File: config.mk
export PLATFORM = asap7
export DESIGN_NAME = tsn_queue_update
export DESIGN_NICKNAME = d
export VERILOG_FILES = /design/src/rtl/tsn_queue_update.sv
export SDC_FILE = /design/constraint.sdc
export NUM_CORES = 1
export LEC_CHECK = 0
export BUFFER_PORTS_ARGS = -buffer_cell BUFx2_ASAP7_75t_R
export CELL_PAD_IN_SITES_DETAIL_PLACEMENT = 2
export CELL_PAD_IN_SITES_GLOBAL_PLACEMENT = 2
export CORE_MARGIN = 1.5
export CORE_UTILIZATION = 39
export CORNER = TC
export DETAILED_ROUTE_END_ITERATION = 16
export PLACE_DENSITY = 0.95
export REMOVE_ABC_BUFFERS = 1
export SYNTH_ARGS = -nofsm -noshare
export SYNTH_HDL_FRONTEND = slang
export SYNTH_SLANG_ARGS = --single-unit
File: constraint.sdc
# times in ps, capacitances in fF
create_clock -name clk_in -period 790 [get_ports clk_in]
set_input_delay 39.5 -clock clk_in [delete_from_list [all_inputs] [get_ports clk_in]]
set_output_delay 39.5 -clock clk_in [all_outputs]
set_load 2 [all_outputs]
File: src/rtl/tsn_queue_update.sv
// Descriptor update stage: holds one enqueue request until the egress gate for its
// traffic class opens, then presents {qnum, addr} downstream, or drops it after bounded retries.
module tsn_queue_update #(
    parameter int QNUM_W      = 8,
    parameter int ADDR_W      = 16,
    parameter int NPORTS      = 4,
    parameter int NTC         = 8,
    parameter int EXPRESS_MIN = 6,
    parameter int MAX_RETRY   = 15,
    parameter int RETRY_W     = 4,
    localparam int TC_W       = $clog2(NTC),
    localparam int PORT_W     = $clog2(NPORTS),
    localparam int IDX_W      = $clog2(NPORTS * NTC)
) (
    input  logic                     clk_in,
    input  logic                     rst_n,
    input  logic                     in_vld,
    output logic                     in_rdy,
    input  logic [QNUM_W-1:0]        in_qnum,
    input  logic [TC_W-1:0]          in_tc,
    input  logic [PORT_W-1:0]        in_port_i,
    input  logic [PORT_W:0]          in_port_o,
    input  logic [ADDR_W-1:0]        in_addr,
    input  logic [NPORTS*NTC-1:0]    port_state,
    output logic                     out_vld,
    input  logic                     out_rdy,
    output logic [QNUM_W+ADDR_W-1:0] out_desc,
    output logic [PORT_W-1:0]        out_port,
    output logic [PORT_W-1:0]        out_port_i,
    output logic                     out_express,
    output logic                     drop_pulse,
    output logic [15:0]              drop_cnt
);

    typedef enum logic [2:0] {IDLE, LOAD, JUDGE, WRITE, DROP} state_t;

    state_t                     state_q;
    logic [QNUM_W-1:0]          qnum_q;
    logic [TC_W-1:0]            tc_q;
    logic [PORT_W-1:0]          port_i_q;
    logic [PORT_W:0]            port_o_q;
    logic [ADDR_W-1:0]          addr_q;
    logic                       port_ok_q;
    logic [IDX_W-1:0]           gate_idx_q;
    logic                       express_q;
    logic [RETRY_W-1:0]         retry_q;
    logic                       out_vld_q;
    logic [QNUM_W+ADDR_W-1:0]   out_desc_q;
    logic [PORT_W-1:0]          out_port_q;
    logic [PORT_W-1:0]          out_port_i_q;
    logic                       out_express_q;
    logic                       drop_pulse_q;
    logic [15:0]                drop_cnt_q;

    logic [IDX_W-1:0]           gate_idx_d;
    logic                       port_ok_d;
    logic                       express_d;
    logic                       gate_open_d;
    logic                       retry_last_d;
    logic [15:0]                drop_cnt_d;

    // Gate index is only meaningful for a valid port; an invalid port never reaches the lookup.
    always_comb begin
        gate_idx_d   = IDX_W'(32'(port_o_q) * NTC + 32'(tc_q));
        port_ok_d    = (32'(port_o_q) < NPORTS);
        express_d    = (32'(tc_q) >= EXPRESS_MIN);
        gate_open_d  = port_state[gate_idx_q];
        retry_last_d = (MAX_RETRY != 0) && (retry_q == RETRY_W'(MAX_RETRY - 1));
        drop_cnt_d   = (drop_cnt_q == 16'hFFFF) ? drop_cnt_q : drop_cnt_q + 16'd1;
    end

    always_ff @(posedge clk_in or negedge rst_n) begin
        if (!rst_n) begin
            state_q       <= IDLE;
            qnum_q        <= '0;
            tc_q          <= '0;
            port_i_q      <= '0;
            port_o_q      <= '0;
            addr_q        <= '0;
            port_ok_q     <= 1'b0;
            gate_idx_q    <= '0;
            express_q     <= 1'b0;
            retry_q       <= '0;
            out_vld_q     <= 1'b0;
            out_desc_q    <= '0;
            out_port_q    <= '0;
            out_port_i_q  <= '0;
            out_express_q <= 1'b0;
            drop_pulse_q  <= 1'b0;
            drop_cnt_q    <= '0;
        end else begin
            drop_pulse_q <= 1'b0;
            case (state_q)
                IDLE: begin
                    if (in_vld) begin
                        qnum_q   <= in_qnum;
                        tc_q     <= in_tc;
                        port_i_q <= in_port_i;
                        port_o_q <= in_port_o;
                        addr_q   <= in_addr;
                        retry_q  <= '0;
                        state_q  <= LOAD;
                    end
                end
                LOAD: begin
                    port_ok_q  <= port_ok_d;
                    gate_idx_q <= gate_idx_d;
                    express_q  <= express_d;
                    state_q    <= JUDGE;
                end
                JUDGE: begin
                    if (!port_ok_q || (!gate_open_d && retry_last_d)) begin
                        drop_pulse_q <= 1'b1;
                        drop_cnt_q   <= drop_cnt_d;
                        state_q      <= DROP;
                    end else if (gate_open_d) begin
                        out_vld_q     <= 1'b1;
                        out_desc_q    <= {qnum_q, addr_q};
                        out_port_q    <= port_o_q[PORT_W-1:0];
                        out_port_i_q  <= port_i_q;
                        out_express_q <= express_q;
                        state_q       <= WRITE;
                    end else begin
                        retry_q <= retry_q + 1'b1;
                    end
                end
                WRITE: begin
                    if (out_rdy) begin
                        out_vld_q <= 1'b0;
                        state_q   <= IDLE;
                    end
                end
                DROP: state_q <= IDLE;
                default: state_q <= IDLE;
            endcase
        end
    end

    assign in_rdy      = (state_q == IDLE);
    assign out_vld     = out_vld_q;
    assign out_desc    = out_desc_q;
    assign out_port    = out_port_q;
    assign out_port_i  = out_port_i_q;
    assign out_express = out_express_q;
    assign drop_pulse  = drop_pulse_q;
    assign drop_cnt    = drop_cnt_q;

endmodule

==> impl_metrics.json, run 1 <==
{
  "ir_worst_vdd_mv": 2.079,
  "p_clk_share_pct": 12.3,
  "die-width_um": 16.03,
  "drc": 0,
  "ys_types": 31,
  "p_per_area_mw_per_mm2": 8013,
  "path_clk_slew_ps": 27,
  "drt.antenna.violating_nets": 0,
  "skew_ps": 4.756,
  "p_switching_w": 0.0002592,
  "yosysTopAreaCellShare_pct": 53.26,
  "die_area_um2": 256.9,
  "place_inst": 736,
  "stdcell_area_um2": 84.27,
  "async_flop_share_pct": 100.0,
  "p_leak_nw": 55.42,
  "drt_iter0_markers": 127,
  "worstMarginPinSlew_ps": 271.2,
  "final_cell_count_no_fill": 786,
  "avgSynthCellArea_um2": 0.1464,
  "netlist_area_um2": 66.19,
  "pwr-share-comb_pct": 44.7,
  "tns_ps": 0,
  "relSlewSlack_pct": 15.26,
  "path_cells": "NAND2x1, OA211x2, OR3x1, AO33x2, OR3x1, NOR2x1, BUFx6f, OA21x2",
  "slowest_stage": "DFFASRHQNx1",
  "die_h_um": 16.03,
  "dpl_cell_area_um2": 80.07,
  "maxSlewViolCount": 0,
  "power.internal_w": 0.0004161,
  "crit_type": "flip-flop to flip-flop",
  "wl_m4_um": 152,
  "m2_length_um": 599,
  "critPathMaxStageDelay_ps": 171,
  "core_area_um2": 165.1,
  "vias_per_cell": 6.277,
  "num_antenna_cells": 0,
  "yosys.cell_count.top_type": "DFFASRHQNx1",
  "crit_top_cell": "OR3x1",
  "worst-path-buf-inv": 1,
  "place_ws_ps": 229.1,
  "ys_ff_latch": 93,
  "cts_tree": "done",
  "h-tree-depth": 3,
  "crit_fanout": 37,
  "area_growth_pct": 27.31,
  "synth_cells": 452,
  "clkSinkCount": 93,
  "clock_latency_ps": 65,
  "port_buffers": 115,
  "required_ps": 839,
  "seqPwrFrac_pct": 43.0,
  "initial_core_util_pct": 40.08,
  "yosysWarningCount": 1,
  "grt_max_degree": 76,
  "place_congestion": 0.5635,
  "pin_count": 116,
  "cts_made_buffers": 9,
  "rsz0062_at_grt": "no",
  "post_cts_resized": 0,
  "startpoint_type": "flip-flop",
  "dp_hpwl_um": 1226,
  "clockBufferDepth": 2,
  "drive_gt1_share_pct": 35.12,
  "finalSetupViolCount": 0,
  "ctsRootBufferMaster": "BUFx4",
  "period_share_pct": 73.49,
  "p_sw_share_pct": 38.38,
  "end_kind": "flip-flop",
  "yosysTopAreaCell": "DFFASRHQNx1",
  "hold_viol": 0,
  "outcome": "complete, no violations",
  "worst_slack_ps": 209.4,
  "grt_pass1_wl_um": 2705,
  "hp-class": "input pin to flip-flop",
  "drtPass1Iterations": 3,
  "synth-seq-area-share_pct": 53.26,
  "dr_wl_m3_um": 916,
  "synth_flop_cell": "DFFASRHQNx1",
  "arrival_ps": 630,
  "placementRows": 47,
  "yosys-top-cells-area": "DFFASRHQNx1, NAND2x1, NOR2x1, OA21x2, INVx1",
  "wire_per_inst_um": 2.209,
  "max_freq_mhz": 1722,
  "grt_overflow": 0,
  "vias": 4934,
  "fin_nets": 755,
  "grt_usage_pct": 8.112,
  "drt-total-wl_um": 1736,
  "synthTopCellsByCount": "DFFASRHQNx1, INVx1, NAND2x1",
  "first_global_vias": 5054,
  "cap_viol_max_count": 0,
  "fin_crit_ps": 580.6,
  "cpLargestDelayFamily": "simple AND/OR/NAND/NOR gates"
}
## power by group through the flow
stage,registers (W),clock network (W),logic [W]
after global placement,0.000291,0,0.000289
after floorplan,0.000285,0,0.000228
after global routing,0.000295,0.0000874,0.000318
after CTS,0.000290,0.0000825,0.000302
after detailed placement,0.000294,0,0.000297
final,0.000291,0.0000828,0.000302
## worst register-to-register path: stages, from the launching register on
cell and delay (ps):
DFFASRHQNx1 171, NAND2x1 32, OA211x2 44, OR3x1 29, AO33x2 44, OR3x1 36
NOR2x1 96, BUFx6f 72, OA21x2 41
## per-stage QoR
step	hold WS [ps]	total power (W)	util, %
finish	5.104	0.0006753	51.03
detailed placement	44.24	0.0005918	48.49
global placement	44.44	0.0005799	48.49
CTS	2.795	0.0006744	51.03
floorplan	18.34	0.0005125	-
global route	0.6446	0.0006999	51.03
## cells in the final DEF (no fill, tap or decap)
cell type and n:
BUFx2 151, DFFASRHQNx1 93, TIEHIx1 93, INVx1 78
NAND2x1 50, NOR2x1 47, AO21x1 35, OA21x2 34
OA211x2 17, OR3x1 14, XNOR2x1 10, BUFx4 9
AND3x1 7, AND2x2 7, AND4x1 5, AND4x2 5
AOI21x1 5, OR4x1 4, AND3x2 4, AO221x1 3
XNOR2x2 3, BUFx3 3, OAI21x1 2, BUFx10 2
INVx4 2, INVx2 1, AO33x2 1, OA31x2 1
OR5x1 1, OR2x2 1, OR4x2 1, AOI211x1 1
AND5x1 1, BUFx6f 1
## area by class of cell
cell class	instances	area, um2
fill	1149	80.88
sequential	93	35.25
multi-input combinational	259	25.82
timing repair buffer	152	11.20
tie	93	4.068
inverter	79	3.470
tap	94	2.741
clock buffer	14	1.545
clock inverter	2	0.1750
## what timing repair did
action | in CTS | in global routing
endpoints found under the hold margin | 50 | 0
setup buffers | 0 | 0
hold buffers | 34 | 0
## final timing paths
| kind | from | to | slack [ps] | cells after the start |
|---|---|---|---|---|
| min in group asynchronous | rst_n | drop_cnt[15] | 11 | 3 |
| hold / removal | in_vld | state_q[1] | 5 | 3 |
| setup reg to reg | gate_idx_q[1] | out_desc[19] | 209 | 8 |
| hold reg to reg | express_q | express_q | 57 | 1 |
| max in group asynchronous | rst_n | qnum_q[4] | 690 | 3 |
| setup / recovery | gate_idx_q[1] | out_desc[19] | 209 | 8 |
## sequential cells by signal, summed over array words and instances (netlist names)
register,flops
out_port,2
qnum_q,8
gate_idx_q,5
tc_q,3
addr_q,16
out_port_i,2
express_q,1
out_express,1
state_q,3
drop_cnt,16
out_desc,24
drop_pulse,1
port_o_q,3
port_ok_q,1
retry_q,4
out_vld,1
port_i_q,2
## metal layers
| metal | vias to the layer above | global-route usage (%) | share of wire (%) |
|---|---|---|---|
| M7 | - | 0 | 0 |
| M6 | 0 | 0 | 0 |
| M5 | 0 | 2.524 | 3.9 |
| M4 | 70 | 3.148 | 8.8 |
| M3 | 263 | 17.70 | 53 |
| M2 | 2795 | 15.91 | 35 |
| M1 | 1806 | - | - |
## cells by family after synthesis
family / Yosys count / synth area share [%]
other cells: 1 / 0.06608
simple gates: 147 / 20.07
xor+xnor: 13 / 3.370
compound gates: 99 / 15.57
flops: 93 / 53.26
buf+inv: 99 / 7.665
No activity file was read; power rests on OpenSTA's default activity.
==> inputs of run 2 (changes only) <==
Settings changed: CORE_UTILIZATION 39 to 33, PLACE_DENSITY 0.95 to 0.89.
Clock period 790 ps to 530 ps, I/O delays scaled along.
==> impl_metrics.json, run 2 (synthesis gave the netlist of run 1 again) <==
{
  "outcome": "complete, no violations",
  "grt_max_degree": 63,
  "skew_ps": 4.896,
  "first_global_vias": 5253,
  "period_share_pct": 80.73,
  "ir_worst_vdd_mv": 2.550,
  "crit_type": "flip-flop to flip-flop",
  "die-width_um": 17.16,
  "grt_overflow": 0,
  "grt_pass1_wl_um": 2751,
  "startpoint_type": "flip-flop",
  "required_ps": 578,
  "final_common_cell": "BUFx2",
  "place_congestion": 0.5329,
  "h-tree-depth": 3,
  "cts_made_buffers": 9,
  "crit_fanout": 14,
  "drt-total-wl_um": 1730,
  "largest_reg_flops": 24,
  "critPathMaxStageDelay_ps": 80,
  "path_cells": "OR5x1, OR2x2, OR3x1, OR3x1, OR4x1, OR4x2, AND4x1, XNOR2x2",
  "final_cell_mix": "BUFx2, DFFASRHQNx1, TIEHIx1",
  "p_leak_nw": 58.30,
  "pin_count": 116,
  "finalSetupViolCount": 0,
  "drt_iter0_markers": 102,
  "p_per_area_mw_per_mm2": 11560,
  "initial_core_util_pct": 33.32,
  "arrival_ps": 476,
  "core_area_um2": 198.6,
  "cpLargestDelayFamily": "simple AND/OR/NAND/NOR gates",
  "rsz0062_at_grt": "no",
  "wl_m4_um": 141,
  "hold_viol": 0,
  "die_area_um2": 294.5,
  "num_antenna_cells": 0,
  "drt.antenna.violating_nets": 0,
  "final_cell_count_no_fill": 834,
  "m2_length_um": 581,
  "fin_crit_ps": 427.9,
  "vias": 5049,
  "clock_latency_ps": 66,
  "cts_tree": "done",
  "place_inst": 748,
  "drc": 0,
  "die_h_um": 17.16,
  "regArea_um2": 35.25,
  "path_clk_slew_ps": 27,
  "slowest_stage": "DFFASRHQNx1",
  "tns_ps": 0,
  "place_ws_ps": 106.2,
  "ctsRootBufferMaster": "BUFx4",
  "cap_viol_max_count": 0,
  "worst-path-buf-inv": 0,
  "worst_slack_ps": 102.1,
  "vias_per_cell": 6.054,
  "fin_nets": 793,
  "wire_per_inst_um": 2.074,
  "grt_usage_pct": 7.164,
  "multiInputGateArea_um2": 25.82,
  "area_growth_pct": 32.14,
  "max_freq_mhz": 2337,
  "post_cts_resized": 0,
  "port_buffers": 115,
  "drtPass1Iterations": 4,
  "placementRows": 52,
  "clockBufferDepth": 2,
  "worstMarginPinSlew_ps": 204.6,
  "nFillCells": 1262,
  "relSlewSlack_pct": 36.07,
  "clkSinkCount": 93,
  "drive_gt1_share_pct": 38.49,
  "dr_wl_m3_um": 933,
  "dp_hpwl_um": 1204,
  "hp-class": "input pin to flip-flop",
  "end_kind": "flip-flop",
  "whs_ps": 7.785,
  "maxSlewViolCount": 0,
  "crit_top_cell": "OR3x1"
}
## run 2: report_power, final
part	total, W	switching (W)	leakage, nW	internal (W)
clock	0.000126	0.0000709	2.27	0.0000549
combinational	0.000465	0.000238	39.2	0.000226
sequential	0.000420	0.0000773	16.8	0.000343
## run 2: timing repair
action,4_1_cts,5_1_grt
hold buffers,70,0
endpoints found under the hold margin,78,0
setup buffers,0,0
## run 2: layer usage
layer	GRT usage, %	vias to the layer above	share of wire (%)
M6	0	0	0
M1	-	1885	-
M4	2.863	79	8.2
M7	0	-	0
M2	13.44	2842	34
M5	2.199	0	4.2
M3	16.12	243	54
## run 2: worst register-to-register path: cells and delay by family (launching register included)
| kind | cells | stage delay, ps |
|---|---|---|
| DFF | 1 | 80 |
| and+or+nand+nor | 7 | 303 |
| xor gates and xnor gates | 1 | 28 |
## run 2: layout make-up
type	count	area share, %
Inverter	79	3.967
Multi-Input combinational cell	259	29.52
Sequential cell	93	40.31
Tap cell	104	3.467
Timing Repair Buffer	190	16.00
Clock buffer	12	1.684
Tie cell	93	4.651
Clock inverter	4	0.4001
## run 2: metrics by stage
step           area (um2)  total power [W]  utilization (%)
2_1_floorplan       68.61        0.0007640                -
3_3_place_gp        80.54        0.0008643            40.55
3_5_place_dp        80.54        0.0008814            40.55
4_1_cts             87.47         0.001015            44.03
5_1_grt             87.47         0.001053            44.03
6_report            87.47         0.001011            44.03
## run 2: final timing paths
kind                                   from            to  slack (ps)  depth (start not counted)
worst max-delay path            drop_cnt[3]  drop_cnt[12]         102                          8
worst min-delay path                 in_vld    state_q[1]           8                          4
worst max register to register  drop_cnt[3]  drop_cnt[12]         102                          8
worst min register to register    express_q     express_q          59                          1
max in group asynchronous             rst_n       tc_q[0]         439                          5
min in group asynchronous             rst_n   port_i_q[0]          22                          5
==> inputs of run 3 (changes only) <==
Settings changed: ABC_AREA set to 1, CORE_UTILIZATION 33 to 34, PLACE_DENSITY 0.89 to 0.9.
Clock period 530 ps to 370 ps, I/O delays scaled along.
==> impl_metrics.json, run 3 <==
{
  "core_area_um2": 222.1,
  "drtPass1Iterations": 4,
  "area_growth_pct": 29.56,
  "final_common_cell": "BUFx2",
  "cap_viol_max_count": 0,
  "vias_per_cell": 6.098,
  "end_kind": "flip-flop",
  "yosysWarningCount": 1,
  "initial_core_util_pct": 34.41,
  "die_h_um": 17.99,
  "avgSynthCellArea_um2": 0.1429,
  "final_cell_count_no_fill": 946,
  "startpoint_type": "flip-flop",
  "drt.antenna.violating_nets": 0,
  "place_congestion": 0.5214,
  "worstMarginPinSlew_ps": 185.5,
  "yosysTopAreaCellShare_pct": 46.12,
  "largest_reg_flops": 24,
  "synthTopCellsByCount": "NAND2x1, DFFASRHQNx1, INVx1",
  "cpLargestDelayFamily": "simple AND/OR/NAND/NOR gates",
  "period_share_pct": 96.56,
  "final_cell_mix": "BUFx2, NAND2x1, DFFASRHQNx1, TIEHIx1, INVx1",
  "h-tree-depth": 3,
  "place_inst": 846,
  "path_cells": "BUFx6f, INVx8, NOR2x1, NOR2x1, NOR2x1, NAND2x1, AOI21x1, NAND2x1, AND3x2, NAND2x2, BUFx10, NAND2x1, OAI21x1",
  "finalSetupViolCount": 0,
  "outcome": "complete, no violations",
  "maxSlewViolCount": 0,
  "wire_per_inst_um": 2.234,
  "critPathMaxStageDelay_ps": 69,
  "required_ps": 432,
  "drive_gt1_share_pct": 35.29,
  "clock_latency_ps": 67,
  "grt_max_degree": 51,
  "grt_usage_pct": 7.615,
  "fin_crit_ps": 357.3,
  "fin_nets": 899,
  "drt_iter0_markers": 85,
  "ys_ff_latch": 93,
  "slowest_stage": "DFFASRHQNx1",
  "vias": 5769,
  "clockBufferDepth": 2,
  "cts_made_buffers": 9,
  "placementRows": 55,
  "drt-total-wl_um": 2113,
  "utilization_pct": 44.59,
  "first_global_vias": 5829,
  "crit_type": "flip-flop to flip-flop",
  "synth_flop_cell": "DFFASRHQNx1",
  "skew_ps": 5.179,
  "path_clk_slew_ps": 30,
  "p_leak_nw": 67.63,
  "arrival_ps": 419,
  "relSlewSlack_pct": 42.04,
  "max_freq_mhz": 2799,
  "pin_count": 116,
  "cts_tree": "done",
  "hold_viol": 0,
  "p_per_area_mw_per_mm2": 15110,
  "die_area_um2": 323.8,
  "netlist_area_um2": 76.44,
  "ctsRootBufferMaster": "BUFx4",
  "synth-seq-area-share_pct": 46.12,
  "async_flop_share_pct": 100.0,
  "dp_hpwl_um": 1311,
  "synth_cells": 535,
  "yosys.cell_count.top_type": "NAND2x1",
  "ir_worst_vdd_mv": 3.464,
  "clkSinkCount": 93,
  "ys_types": 25,
  "worst-path-buf-inv": 3,
  "port_buffers": 115,
  "grt_pass1_wl_um": 3140,
  "grt_overflow": 0,
  "crit_fanout": 28,
  "drc": 0,
  "yosys-top-cells-area": "DFFASRHQNx1, NAND2x1, OAI21x1, NOR2x1, AOI21x1",
  "die-width_um": 17.99,
  "num_antenna_cells": 0,
  "hp-class": "input pin to flip-flop",
  "yosysTopAreaCell": "DFFASRHQNx1"
}
==> run 3: timing repair <==
| action | in CTS | in global routing |
|---|---|---|
| gates resized for setup | 0 | 1 |
| setup buffers | 0 | 2 |
| hold endpoints to repair | 90 | 8 |
| hold buffers | 74 | 8 |
| setup endpoints to repair | 0 | 24 |
==> run 3: worst min-delay path, stage by stage <==
cell and delay (ps):
BUFx2 15, BUFx2 17, BUFx2 17, OA21x2 22
==> run 3: cell type report <==
| class | count | area [um2] |
|---|---|---|
| well taps | 110 | 3.208 |
| clock inverters | 6 | 0.7582 |
| clock buffers | 10 | 1.094 |
| repair buffers | 218 | 16.74 |
| flip-flops and latches | 93 | 35.25 |
| inverters | 75 | 3.426 |
| fillers | 1469 | 123.1 |
| tie cells | 93 | 4.068 |
| multi-input cells | 341 | 34.50 |
==> run 3: logic make-up (layout without fill, tap and decap cells) <==
logic type	after synthesis	in the layout	share of synthesized area [%]
other	1	93	0.05722
xor gates and xnor gates	5	5	1.049
buffers and inverters	100	309	8.697
AOI/OAI and AO/OA	143	143	20.75
DFF	93	93	46.12
and+or+nand+nor	193	193	23.33
==> run 3: final timing paths <==
kind	start	slack, ps	depth (start not counted)	endpoint
max in group asynchronous	rst_n	236	6	out_desc[19]
min reg2reg	qnum_q[7]	53	1	out_desc[23]
max reg2reg	gate_idx_q[0]	13	13	out_desc[6]
min	in_addr[9]	4	4	addr_q[9]
max	gate_idx_q[0]	13	13	out_desc[6]
min in group asynchronous	rst_n	14	5	drop_cnt[14]
==> run 3: metrics by stage <==
step                setup WS, ps  hold WS [ps]  cell area [um2]  power, W  TNS [ps]
finish                     12.73         3.637            99.04  0.001496         0
global route             -0.4660       -0.4843            99.04  0.001558   -0.4660
CTS                        8.121        0.6633            98.17  0.001478         0
detailed placement         14.42         45.94            90.92  0.001293         0
global placement           20.60         45.66            90.92  0.001277         0
floorplan                 -168.6        -2.663            77.24  0.001113     -8122
==> run 3: metal layers <==
layer  part of all wire, %  wire length (um)  GRT usage (%)  vias up
M1                       -                 -              -     2178
M2                      36               766          16.00     3228
M3                      52              1103          16.10      293
M4                     8.7               183          3.277       70
M5                     2.8                59          1.639        0
M6                       0                 0              0        0
M7                       0                 0              0        -
==> run 3: power by group <==
group | internal (W) | leakage, nW | switching [W] | total [W]
Combinational | 0.000318 | 49.9 | 0.000473 | 0.000791
Clock | 0.0000620 | 1.97 | 0.000113 | 0.000175
Sequential | 0.000438 | 15.7 | 0.0000920 | 0.000530
Total | 0.000818 | 67.6 | 0.000678 | 0.00150
